## src/rtl/onehot_decode_pipe.sv

```systemverilog
// Guarded select-to-one-hot decoder feeding a two-entry skid buffer, with a saturating hit counter.
// Optional even-parity input check is enabled by defining DECODE_PARITY_EN.
module onehot_decode_pipe #(
    parameter int unsigned SEL_W       = 4,
    parameter int unsigned GUARD_W     = 5,
    parameter logic [7:0]  GUARD_MATCH = 8'b0001_0001,
    parameter int unsigned CNT_W       = 16,
    localparam int unsigned N_OUT      = 1 << SEL_W
) (
    input  logic               clk_i,
    input  logic               rst_i,
    input  logic               in_valid_i,
    output logic               in_ready_o,
    input  logic [SEL_W-1:0]   in_sel_i,
    input  logic [GUARD_W-1:0] in_guard_i,
`ifdef DECODE_PARITY_EN
    input  logic               in_par_i,
`endif
    output logic               out_valid_o,
    input  logic               out_ready_i,
    output logic [N_OUT-1:0]   out_onehot_o,
    output logic               out_hit_o,
    output logic [CNT_W-1:0]   hit_count_o,
    output logic               err_sticky_o
);

    typedef struct packed {
        logic [N_OUT-1:0] onehot;
        logic             hit;
    } word_t;

    typedef enum logic [1:0] {StEmpty, StOne, StTwo} state_e;

    state_e           state_q, state_d;
    word_t            head_q, head_d;
    word_t            tail_q, tail_d;
    logic             in_ready_q;
    logic [CNT_W-1:0] cnt_q, cnt_d;
    logic             par_ok;
    logic             in_hit;
    word_t            in_word;
    logic             accept;
    logic             pop;

`ifdef DECODE_PARITY_EN
    assign par_ok = ~^{in_sel_i, in_guard_i, in_par_i};
`else
    assign par_ok = 1'b1;
`endif

    assign in_hit         = par_ok && (in_guard_i == GUARD_MATCH[GUARD_W-1:0]);
    assign in_word.hit    = in_hit;
    assign in_word.onehot = in_hit ? (N_OUT'(1) << in_sel_i) : '0;

    assign out_valid_o  = (state_q != StEmpty);
    assign in_ready_o   = in_ready_q;
    assign accept       = in_valid_i & in_ready_q;
    assign pop          = out_valid_o & out_ready_i;
    assign out_onehot_o = head_q.onehot;
    assign out_hit_o    = head_q.hit;
    assign hit_count_o  = cnt_q;

    always_comb begin
        state_d = state_q;
        head_d  = head_q;
        tail_d  = tail_q;
        unique case (state_q)
            StEmpty: begin
                if (accept) begin
                    head_d  = in_word;
                    state_d = StOne;
                end
            end
            StOne: begin
                // Simultaneous accept and pop keeps occupancy at one: incoming word becomes head.
                if (accept && pop) begin
                    head_d = in_word;
                end else if (accept) begin
                    tail_d  = in_word;
                    state_d = StTwo;
                end else if (pop) begin
                    state_d = StEmpty;
                end
            end
            StTwo: begin
                if (pop) begin
                    head_d  = tail_q;
                    state_d = StOne;
                end
            end
            default: state_d = StEmpty;
        endcase
    end

    always_comb begin
        cnt_d = cnt_q;
        if (accept && in_hit && (cnt_q != '1)) begin
            cnt_d = cnt_q + CNT_W'(1);
        end
    end

    always_ff @(posedge clk_i) begin
        if (rst_i) begin
            state_q    <= StEmpty;
            head_q     <= '0;
            tail_q     <= '0;
            in_ready_q <= 1'b0;
            cnt_q      <= '0;
        end else begin
            state_q    <= state_d;
            head_q     <= head_d;
            tail_q     <= tail_d;
            in_ready_q <= (state_d != StTwo);
            cnt_q      <= cnt_d;
        end
    end

`ifdef DECODE_PARITY_EN
    logic err_q;

    always_ff @(posedge clk_i) begin
        if (rst_i) begin
            err_q <= 1'b0;
        end else if (accept && !par_ok) begin
            err_q <= 1'b1;
        end
    end

    assign err_sticky_o = err_q;
`else
    assign err_sticky_o = 1'b0;
`endif

endmodule

```

## config.mk

```make
export PLATFORM = asap7
export DESIGN_NAME = onehot_decode_pipe
export DESIGN_NICKNAME = d
export VERILOG_FILES = /design/src/rtl/onehot_decode_pipe.sv
export SDC_FILE = /design/constraint.sdc
export NUM_CORES = 1
export LEC_CHECK = 0
export ABC_CLOCK_PERIOD_IN_PS = 270
export CORE_UTILIZATION = 50
export CORNER = TC
export CTS_BUF_LIST = BUFx4_ASAP7_75t_R BUFx8_ASAP7_75t_R
export CTS_CLUSTER_SIZE = 12
export DETAILED_ROUTE_END_ITERATION = 10
export DONT_BUFFER_PORTS = 1
export PLACE_DENSITY = 0.67
export SYNTH_ARGS = -nofsm -noshare
export SYNTH_HDL_FRONTEND = slang
export SYNTH_SLANG_ARGS = --single-unit
```

## constraint.sdc

```tcl
# times in ps, capacitances in fF
create_clock -name clk_i -period 270 [get_ports clk_i]
set_input_delay 13.5 -clock clk_i [delete_from_list [all_inputs] [get_ports clk_i]]
set_output_delay 13.5 -clock clk_i [all_outputs]
set_load 3 [all_outputs]
```

== After elaboration in Yosys (flattened, before gate mapping) ==
Index checks and enable logic that the tools add are counted.
Storage, ports and cells
  register bits after elaboration: 53
  bits of input ports: 13
  output and inout bits: 36
  logic and storage cells: 39
Cells by class
  $add $sub $neg: 1
  equality and inequality tests: 8
  shifts and indexed selects: 1
  muxes and demuxes: 11
  bitwise operators: 3
  reduce and logical (&&, ||, !) cells: 8
Operator list (number)
  17-bit 2-to-1 mux: 3
  17-bit case mux with 3 select lines: 1
  16-bit by 1-bit adder with 16-bit output (second input constant): 1
  16-bit 2-to-1 mux: 1
  16-bit inequality test (second input constant): 1
  1-bit by 4-bit left shift with 16-bit output (first input constant): 1
  2-bit 2-to-1 mux: 5
  2-bit inequality test (second input constant): 4
  2-bit case mux with 3 select lines: 1
  5-bit equality test (second input constant): 1
  4-bit AND reduction: 1
  1-bit logical AND: 3
  3-bit AND reduction: 1
  3-bit nonzero test: 1
  1-bit AND: 2
  2-bit by 1-bit equality test with 1-bit output (second input constant): 1
  2-bit equality test (second input constant): 1
  2-bit logical NOT: 1
  2-bit nonzero test: 1
  1-bit inverter: 1

== Longest topological paths before layout ==
Gate-level depths: netlist (run 1).
  word-level depth: 7
  mapped depth: 6
  gate-level depth less buffers: 5

== Least setup slack after synthesis (run 1) ==
Ideal clock, no wire load.
  kind: register to register
  start: register cnt_q[4], in the netlist hit_count_o[4]
  end: register cnt_q[4], in the netlist hit_count_o[4]
  library setup time: 17.2 ps
  data arrival time: 258.9 ps
  required time: 252.8 ps
  setup slack: -6.1 ps
  stages on the path, launching flop included: 7
  buffers on the path: 1
  clock period less this slack: 276.1 ps
  path through: DFFHQNx1 -> OR4x2 -> OR4x1 -> AND4x2 -> BUFx6f -> XNOR2x2 -> AND2x2
Between the ends
  word-level cells in the longest chain between the ends: 2
  elaborated cells between the ends (all ways): 3
  those cells by class: 1 x add/sub; 1 x eq/ne; 1 x reduce/logical
Ends and longest elaborated chain
  from (decl): line 38  | logic [CNT_W-1:0] cnt_q, cnt_d;
  from (signal assigned): line 114  | cnt_q <= cnt_d;
  branches (longest 2 deep; another with 16-bit by 1-bit adder with 16-bit output)
Several ways; the timed one is not identified.
A chain may end at the register's enable or synchronous reset.

== Worst setup path after layout (run 1) ==
  start: register state_q[0]
  end: register tail_q[5] (netlist name)
Between the ends
  word-level cells in the longest chain between the ends: 5
  elaborated cells between the ends (all ways): 6
  those cells by class: 1 x eq/ne; 2 x bitwise; 3 x reduce/logical
Ends and longest elaborated chain
  from (decl): line 34  | state_e state_q, state_d;
  from (signal assigned): line 104  | state_q <= StEmpty;
  from (signal assigned): line 110  | state_q <= state_d;
  2-bit nonzero test: line 55  | assign out_valid_o = (state_q != StEmpty);
  1-bit AND: line 58  | assign pop = out_valid_o & out_ready_i;
  1-bit logical AND: line 76  | if (accept && pop) begin
  1-bit inverter (no source line)
  3-bit AND reduction (no source line) *
  to (signal assigned): line 112  | tail_q <= tail_d;
  to (decl): line 36  | word_t tail_q, tail_d;
Every way passes the cells marked *; elsewhere a longest branch is shown, timed or not.

==> impl_metrics.json, run 1 <==
{
  "ys_seq_area_share_pct": 39.8,
  "hold_ws_ps": 1.62,
  "place.gp.congestion": 0.531,
  "p_switching_uw": 102,
  "pwr_density_cell_nw_per_um2": 9260,
  "netlist_instances": 292,
  "clockRootBuffer": "BUFx4",
  "fin_crit_sh_pct": 97.3,
  "yosys.area_share.simple_pct": 25.2,
  "synth-compound-area-share_pct": 23.8,
  "post-route-drc-count": 0,
  "drt_iter0_drc": 28,
  "slew_viol_final": 0,
  "p_leak_nw": 40.6,
  "final_antenna_net_count": 0,
  "dp_hpwl_um": 514,
  "firstDrtPassIters": 4,
  "num_io_pins": 49,
  "cts_tree": "built",
  "clk_pin_slew_ps": 28,
  "synth_warnings": 1,
  "pwr-share-clk_pct": 29.9,
  "skew_ps": 3.13,
  "intPower_uw": 307,
  "power_frac_comb_pct": 11.0,
  "irDropWorstVdd_mv": 2.42,
  "fin_setup_tns_ps": 0,
  "grt_pass1_wl_mm": 1.19,
  "vias_per_cell": 7.04,
  "clkLatencyLatePin_ps": 58,
  "synth_nets": 305,
  "syn_area_um2": 38.8,
  "p_total_uw": 409,
  "cp-end-kind": "register",
  "worst_pin_slew_ps": 141,
  "drt_wl_total_um": 733,
  "topRoutingLayerUsed": "M5",
  "num_vias": 2754,
  "hold_viol": 0,
  "synth_xor_area_share_pct": 2.48,
  "port_buffers": 0,
  "fp.dieW_um": 10.8,
  "die_h_um": 10.8,
  "dieArea_um2": 117,
  "crit_required_ps": 318,
  "wl_m2_um": 310,
  "synth_comb_area_leader": "simple AND/OR/NAND/NOR gates",
  "min_path_type": "input port to register",
  "grt_pass1_vias": 2540,
  "setup_viol": 0,
  "max_cap_violations": 0,
  "start_util_pct": 51.4,
  "path_class": "register to register",
  "insertedDiodeCount": 0,
  "cts.sinks": 53,
  "startpoint_type": "register",
  "syn_avg_cell_area_um2": 0.133,
  "path_max_fanout": 6,
  "placed_cells": 365,
  "grt_max_degree": 26,
  "wl_m3_um": 330,
  "period_needed_ps": 263,
  "grt_util_all_layers_pct": 7.94,
  "core_um2": 75.6,
  "final_cells": 391,
  "slew_headroom_pct": 56.0,
  "status": "finished, final reports clean",
  "syn2layout_area_growth_pct": 13.7,
  "h-tree-depth": 2,
  "max-clock-path-buffers": 2,
  "dr_wl_m4_um": 62,
  "seqPwrFrac_pct": 59.1,
  "ys_ff_latch": 53,
  "worstPathArrival_ps": 310,
  "max_freq_ghz": 3.81,
  "synthAdderAreaFrac_pct": 0,
  "nNetsFinal": 340,
  "row_count": 32,
  "synth_cell_type_count": 27,
  "grt-ovfl-total": 0,
  "swShare_pct": 24.9,
  "wire_per_inst_um": 1.87,
  "drive_gt1_share_pct": 36.1,
  "cts_made_buffers": 5
}
[kinds of logic after synthesis]
| family | after synthesis |
|---|---|
| buffers and inverters | 62 |
| AOI/OAI and AO/OA | 68 |
| and+or+nand+nor | 102 |
| other | 1 |
| DFF | 53 |
| xor gates and xnor gates | 6 |
[cells in the final DEF (no fill, tap or decap)]
master,count
XNOR2x2,6
INVx1,43
OR4x2,3
BUFx8,1
OR3x1,10
AOI211x1,18
AND2x2,25
OR2x2,6
OAI22x1,16
AND5x1,3
AND4x1,3
OR5x1,7
OAI21x1,2
BUFx6f,4
OA21x2,4
TIELOx1,1
AO21x1,5
NOR2x1,9
INVx2,1
OA211x2,18
BUFx4,6
AND4x2,2
OR4x1,17
AND3x1,6
AOI21x1,5
NAND2x1,9
BUFx3,30
NOR3x1,2
BUFx2,12
DFFHQNx1,53
[power groups by stage]
stage,Clock (mW),Sequential [mW],Combinational (mW)
after global routing,0.129,0.242,0.0475
after CTS,0.123,0.242,0.0445
after global placement,0,0.252,0.0370
final,0.122,0.242,0.0450
after detailed placement,0,0.252,0.0371
after floorplan,0,0.251,0.0372
[cell usage after synthesis, drive strengths merged]
master  instances  share of area, %
OA211          18               5.4
OAI21           2              0.60
XNOR2           6               2.5
OR2             6               1.4
AND3            6               1.4
AND2           25               5.6
AOI211         18               8.1
OAI22          16               6.0
INV            44               5.0
AND5            3              0.90
AOI21           5               1.5
OA21            4               1.1
OR4            20               5.4
NAND2           9               2.0
AO21            5               1.1
NOR2            9               2.0
BUF            18               3.6
AND4            5               1.4
DFFHQN         53                40
OR5             7               2.1
NOR3            2              0.83
OR3            10               2.3
TIELO           1              0.11
[critical path, cell delays in order (launching register included)]
cell      delay [ps]
DFFHQNx1          56
OR2x2             32
OR4x1             55
OR4x1             63
OAI22x1           21
AND2x2            25
[sequential cells by signal, indices dropped and copies added (netlist names)]
signal and flops:
in_ready_o 1, hit_count_o 16, state_q 2, out_hit_o 1, tail_q 17, out_onehot_o 16
[metal layers]
| layer | vias up | global-route usage [%] |
|---|---|---|
| M7 | - | 0 |
| M6 | 0 | 0 |
| M5 | 0 | 2.22 |
| M4 | 30 | 3.07 |
| M3 | 134 | 14.5 |
| M2 | 1492 | 19.1 |
| M1 | 1098 | - |
[path summary, 6_finish.rpt]
path,from,slack [ps],cells past startpoint,end
worst min register to register,out_onehot_o[4],57,1,out_onehot_o[4]
worst max-delay path,state_q[0],7,5,tail_q[5]
worst min-delay path,in_sel_i[3],2,3,tail_q[14]
worst max register to register,state_q[0],7,5,tail_q[5]
[final cells by class]
class / instances / area [um2]
inverters: 44 / 1.94
multi-input cells: 176 / 20.0
repair buffers: 46 / 4.08
tie cells: 1 / 0.0437
clock buffers: 7 / 0.787
flip-flops and latches: 53 / 15.5
fillers: 432 / 31.4
well taps: 64 / 1.87
[per-stage QoR]
| step | utilization (%) | setup slack [ps] | instance area, um2 |
|---|---|---|---|
| 2_1_floorplan | - | -6.08 | 38.8 |
| 3_3_place_gp | 55.2 | 6.63 | 41.7 |
| 3_5_place_dp | 55.2 | 1.12 | 41.7 |
| 4_1_cts | 57.7 | 5.99 | 43.6 |
| 5_1_grt | 58.4 | -1.05 | 44.2 |
| 6_report | 58.4 | 7.28 | 44.2 |
[timing repair]
action                     4_1_cts  5_1_grt
hold endpoints to repair        37        1
hold buffers                    11        1
resized for setup                0        1
pin swaps                        1        0
setup endpoints to repair       17        1
setup buffers                    2        5
Note: power is estimated with default switching activity, not from simulation.
==> inputs of run 2 (changes only) <==
CORE_UTILIZATION = 39   (was 50)
PLACE_DENSITY = 0.55   (was 0.67)
SLEW_MARGIN = 25   (was not set)
==> impl_metrics.json, run 2 (synthesized netlist as in run 1, its figures left out) <==
{
  "grt_util_all_layers_pct": 6.81,
  "insertedDiodeCount": 0,
  "clk_pin_slew_ps": 29,
  "grt-ovfl-total": 0,
  "hold_viol": 0,
  "cts_made_buffers": 5,
  "start_util_pct": 40.2,
  "slew_viol_final": 0,
  "p_leak_nw": 39.9,
  "p_total_uw": 409,
  "pwr-share-clk_pct": 29.8,
  "dp_hpwl_um": 548,
  "vias_per_cell": 6.91,
  "grt_pass1_wl_mm": 1.29,
  "period_needed_ps": 264,
  "cts_tree": "built",
  "port_buffers": 0,
  "power_frac_comb_pct": 11.1,
  "num_vias": 2723,
  "r2r-end": "hit_count_o[5]",
  "rsz0062_at_grt": "no",
  "placed_cells": 375,
  "worst_pin_slew_ps": 145,
  "swShare_pct": 24.9,
  "worst-r2r-setup-slack_ps": 6,
  "cts.sinks": 53,
  "wire_per_inst_um": 1.99,
  "drt_iter0_drc": 50,
  "h-tree-depth": 2,
  "num_io_pins": 49,
  "top_register": "tail_q",
  "fin_util_pct": 45.6,
  "post-route-drc-count": 0,
  "clockRootBuffer": "BUFx4",
  "nNetsFinal": 335,
  "irDropWorstVdd_mv": 3.58,
  "wl_m3_um": 346,
  "status": "finished, final reports clean",
  "drt_wl_total_um": 784,
  "endpoint": "hit_count_o[5]",
  "firstDrtPassIters": 4,
  "final_cell_mix": "DFFHQNx1, INVx1, BUFx3",
  "min_path_type": "input port to register",
  "dieArea_um2": 143,
  "worstPathArrival_ps": 318,
  "pwr_density_cell_nw_per_um2": 9290,
  "core_um2": 96.6,
  "final_antenna_net_count": 0,
  "row_count": 36,
  "startpoint_type": "register",
  "seqPwrFrac_pct": 59.0,
  "r2r_start": "hit_count_o[3]",
  "fp.dieW_um": 12.0,
  "dr_wl_m4_um": 71,
  "cp-end-kind": "register",
  "layout_commonest_cell": "DFFHQNx1",
  "slew_headroom_pct": 54.8,
  "path_max_fanout": 7,
  "crit_required_ps": 324,
  "syn2layout_area_growth_pct": 13.4,
  "path_class": "register to register",
  "r2r_cells": 5,
  "wl_m2_um": 343,
  "largest_reg_flops": 17,
  "startpoint": "hit_count_o[3]",
  "final_cells": 394,
  "grt_pass1_vias": 2598,
  "fin_crit_sh_pct": 97.7,
  "clkLatencyLatePin_ps": 58,
  "drive_gt1_share_pct": 34.8,
  "setup_viol": 0,
  "place.gp.congestion": 0.523,
  "max-clock-path-buffers": 2,
  "p_switching_uw": 102,
  "skew_ps": 4.04,
  "max_freq_ghz": 3.79,
  "max_cap_violations": 0,
  "intPower_uw": 307,
  "grt_max_degree": 26,
  "die_h_um": 12.0
}
-- run 2: cell count changes in the layout (fill, tap and decap cells not counted) --
cell,change
BUFx6f,+1
INVx1,+1
INVx2,-1
BUFx2,-2
BUFx3,-4
-- run 2: worst min path at each step --
| stage | start | endpoint | slack, ps | cells past startpoint |
|---|---|---|---|---|
| CTS | in_valid_i | hit_count_o[15] | 0.2 | 4 |
| detailed placement | rst_i | hit_count_o[15] | 12 | 1 |
| global placement | rst_i | hit_count_o[15] | 11 | 1 |
| floorplan | out_ready_i | state_q[1] | 30 | 2 |
| global route | in_valid_i | hit_count_o[15] | 2 | 4 |
| finish | in_valid_i | hit_count_o[15] | 1 | 4 |
-- run 2: repair_timing --
item                                    in CTS  in global routing
setup buffers                                0                  2
endpoints found under the setup margin       0                 16
gates resized for setup                      0                  0
hold buffers                                 9                  1
hold endpoints to repair                    39                 18
-- run 2: layer usage --
metal | GRT usage [%] | share of wire [%] | vias up
M1 | - | - | 1088
M2 | 16.7 | 44 | 1454
M3 | 12.5 | 44 | 146
M4 | 2.63 | 9.1 | 35
M5 | 1.54 | 2.7 | 0
M6 | 0 | 0 | 0
M7 | 0 | 0 | -
-- run 2: final cells by class --
type,instances,area [um2]
clock buffers,7,0.787
fillers,485,52.5
inverters,44,1.92
multi-input cells,176,20.0
flip-flops and latches,53,15.5
well taps,72,2.10
tie cells,1,0.0437
repair buffers,41,3.73
-- run 2: through the flow --
| step | setup TNS [ps] | setup slack (ps) | hold WS, ps | area, um2 |
|---|---|---|---|---|
| floorplan | -10.1 | -6.08 | 30.3 | 38.8 |
| global placement | 0 | 11.1 | 10.8 | 42.2 |
| detailed placement | 0 | 8.74 | 11.9 | 42.2 |
| CTS | 0 | 6.80 | 0.201 | 43.7 |
| global route | 0 | 0.0248 | 2.26 | 44.0 |
| finish | 0 | 6.08 | 1.26 | 44.0 |
-- run 2: critical path, cell delays in order (launching register included) --
cell and delay (ps):
DFFHQNx1 57, OR4x2 52, OR4x1 52, AND4x2 36, AO21x1 25, OA211x2 36
-- run 2: power groups by stage --
| stage | Sequential, mW | Combinational, mW | Clock (mW) |
|---|---|---|---|
| after CTS | 0.242 | 0.0444 | 0.125 |
| after global placement | 0.252 | 0.0386 | 0 |
| after detailed placement | 0.252 | 0.0385 | 0 |
| final | 0.242 | 0.0456 | 0.122 |
| after floorplan | 0.251 | 0.0372 | 0 |
| after global routing | 0.242 | 0.0482 | 0.130 |
==> inputs of run 3 (changes only) <==
PLACE_DENSITY = 0.58   (was 0.55)
==> impl_metrics.json, run 3 (synthesized netlist as in run 1, its figures left out) <==
{
  "cts_tree": "built",
  "row_count": 36,
  "r2r-end": "hit_count_o[5]",
  "setup_viol": 0,
  "clkLatencyLatePin_ps": 59,
  "dp_hpwl_um": 542,
  "p_total_uw": 414,
  "worst-r2r-setup-slack_ps": 7,
  "worstHoldPathCells": 4,
  "nFillCells": 511,
  "clk_pin_slew_ps": 29,
  "pwr-share-clk_pct": 30.8,
  "r2r_start": "hit_count_o[8]",
  "grt_util_all_layers_pct": 6.67,
  "irDropWorstVdd_mv": 3.60,
  "hold_ws_ps": 1.61,
  "post-route-drc-count": 0,
  "final_area_um2": 44.1,
  "p_switching_uw": 111,
  "drt_wl_total_um": 777,
  "seqPwrFrac_pct": 58.4,
  "worst_pin_slew_ps": 141,
  "cp-end-kind": "register",
  "swShare_pct": 26.7,
  "path_max_fanout": 7,
  "skew_ps": 3.82,
  "max-clock-path-buffers": 2,
  "core_um2": 96.6,
  "drive_gt1_share_pct": 35.4,
  "crit_required_ps": 327,
  "clockRootBuffer": "BUFx4",
  "fin_crit_sh_pct": 97.4,
  "grt_pass1_vias": 2634,
  "syn2layout_area_growth_pct": 13.6,
  "top_register": "tail_q",
  "grt-ovfl-total": 0,
  "path_class": "register to register",
  "port_buffers": 0,
  "place.gp.congestion": 0.521,
  "cts.sinks": 53,
  "min_path_type": "input port to register",
  "fp.dieW_um": 12.0,
  "largest_reg_flops": 17,
  "pwr_density_cell_nw_per_um2": 9380,
  "insertedDiodeCount": 0,
  "rsz0062_at_grt": "yes",
  "drt_iter0_drc": 57,
  "worstHoldStart": "in_valid_i",
  "die_h_um": 12.0,
  "num_io_pins": 49,
  "wl_m3_um": 353,
  "final_cell_mix": "DFFHQNx1, INVx1, BUFx3",
  "grt_max_degree": 26,
  "dr_wl_m4_um": 59,
  "startpoint_type": "register",
  "vias_per_cell": 6.84,
  "nNetsFinal": 334,
  "power_frac_comb_pct": 10.8,
  "final_antenna_net_count": 0,
  "whs_endpoint": "state_q[0]",
  "firstDrtPassIters": 4,
  "grt_pass1_wl_mm": 1.27,
  "max_freq_ghz": 3.80,
  "worstPathArrival_ps": 320,
  "start_util_pct": 40.2,
  "num_vias": 2695,
  "max_cap_violations": 0,
  "dieArea_um2": 143,
  "h-tree-depth": 2,
  "r2r_cells": 5,
  "intPower_uw": 303,
  "wl_m2_um": 333,
  "wire_per_inst_um": 1.97,
  "layout_commonest_cell": "DFFHQNx1",
  "slew_headroom_pct": 56.0,
  "placed_area_um2": 42.1,
  "period_needed_ps": 263,
  "hold_viol": 0,
  "status": "finished, final reports clean",
  "p_leak_nw": 40.1,
  "slew_viol_final": 0,
  "cts_made_buffers": 5
}
-- run 3: changes by cell type in the layout (fill, tap and decap cells not counted) --
cell,before,now
AO21x1,5,4
AO21x2,0,1
BUFx2,10,9
BUFx4,6,5
INVx2,0,1
INVx5,0,1
NAND2x1,9,8
NAND2x2,0,1
-- run 3: timing repair --
action                                  in CTS  in global routing
setup buffers                                2                  1
endpoints found under the setup margin      14                 15
pin swaps                                    1                  6
endpoints found under the hold margin       42                  0
gates resized for setup                      0                  3
hold buffers                                10                  0
-- run 3: routing by layer --
layer	global-route usage, %	share of wire (%)	up-vias
M7	0	0	-
M6	0	0	0
M5	2.16	3.9	0
M4	2.25	7.6	33
M3	13.0	45	137
M2	15.2	43	1438
M1	-	-	1087
-- run 3: how the worst max path moves through the flow --
stage,from,end,slack (ps),cells past startpoint
2_1_floorplan,hit_count_o[4],hit_count_o[4],-6,6
3_3_place_gp,state_q[1],out_onehot_o[13],6,5
3_5_place_dp,hit_count_o[0],hit_count_o[4],2,5
4_1_cts,hit_count_o[0],hit_count_o[5],2,5
5_1_grt,hit_count_o[9],hit_count_o[15],-0.8,8
6_report,hit_count_o[8],hit_count_o[5],7,5
-- run 3: area by class of cell --
class | instances | area [um2] | area share [%]
inverter | 44 | 1.92 | 4.36
timing repair buffer | 40 | 3.66 | 8.30
tap | 72 | 2.10 | 4.76
multi-input combinational | 176 | 20.1 | 45.5
tie | 1 | 0.0437 | 0.0992
clock inverter | 2 | 0.160 | 0.364
clock buffer | 6 | 0.685 | 1.55
sequential | 53 | 15.5 | 35.0
-- run 3: worst max-delay path, cell delays in order, from the launching register on --
cell and delay, ps:
DFFHQNx1 62, OR4x2 49, OR4x1 52, AND4x2 37, AO21x1 24, OA211x2 36
-- run 3: power by group through the flow --
stage               Combinational (mW)  Clock [mW]  Sequential, mW
floorplan                       0.0372           0           0.251
global placement                0.0375           0           0.252
detailed placement              0.0375           0           0.252
CTS                             0.0451       0.130           0.242
global route                    0.0472       0.135           0.242
finish                          0.0446       0.128           0.242
-- run 3: stage by stage --
step | setup WS [ps] | setup TNS [ps] | std cells | util, %
finish | 7.00 | 0 | 394 | 45.7
global route | -0.849 | -0.849 | 394 | 45.7
CTS | 1.56 | 0 | 393 | 45.5
detailed placement | 2.13 | 0 | 373 | 43.6
global placement | 6.49 | 0 | 373 | 43.6
floorplan | -6.08 | -10.1 | 292 | -
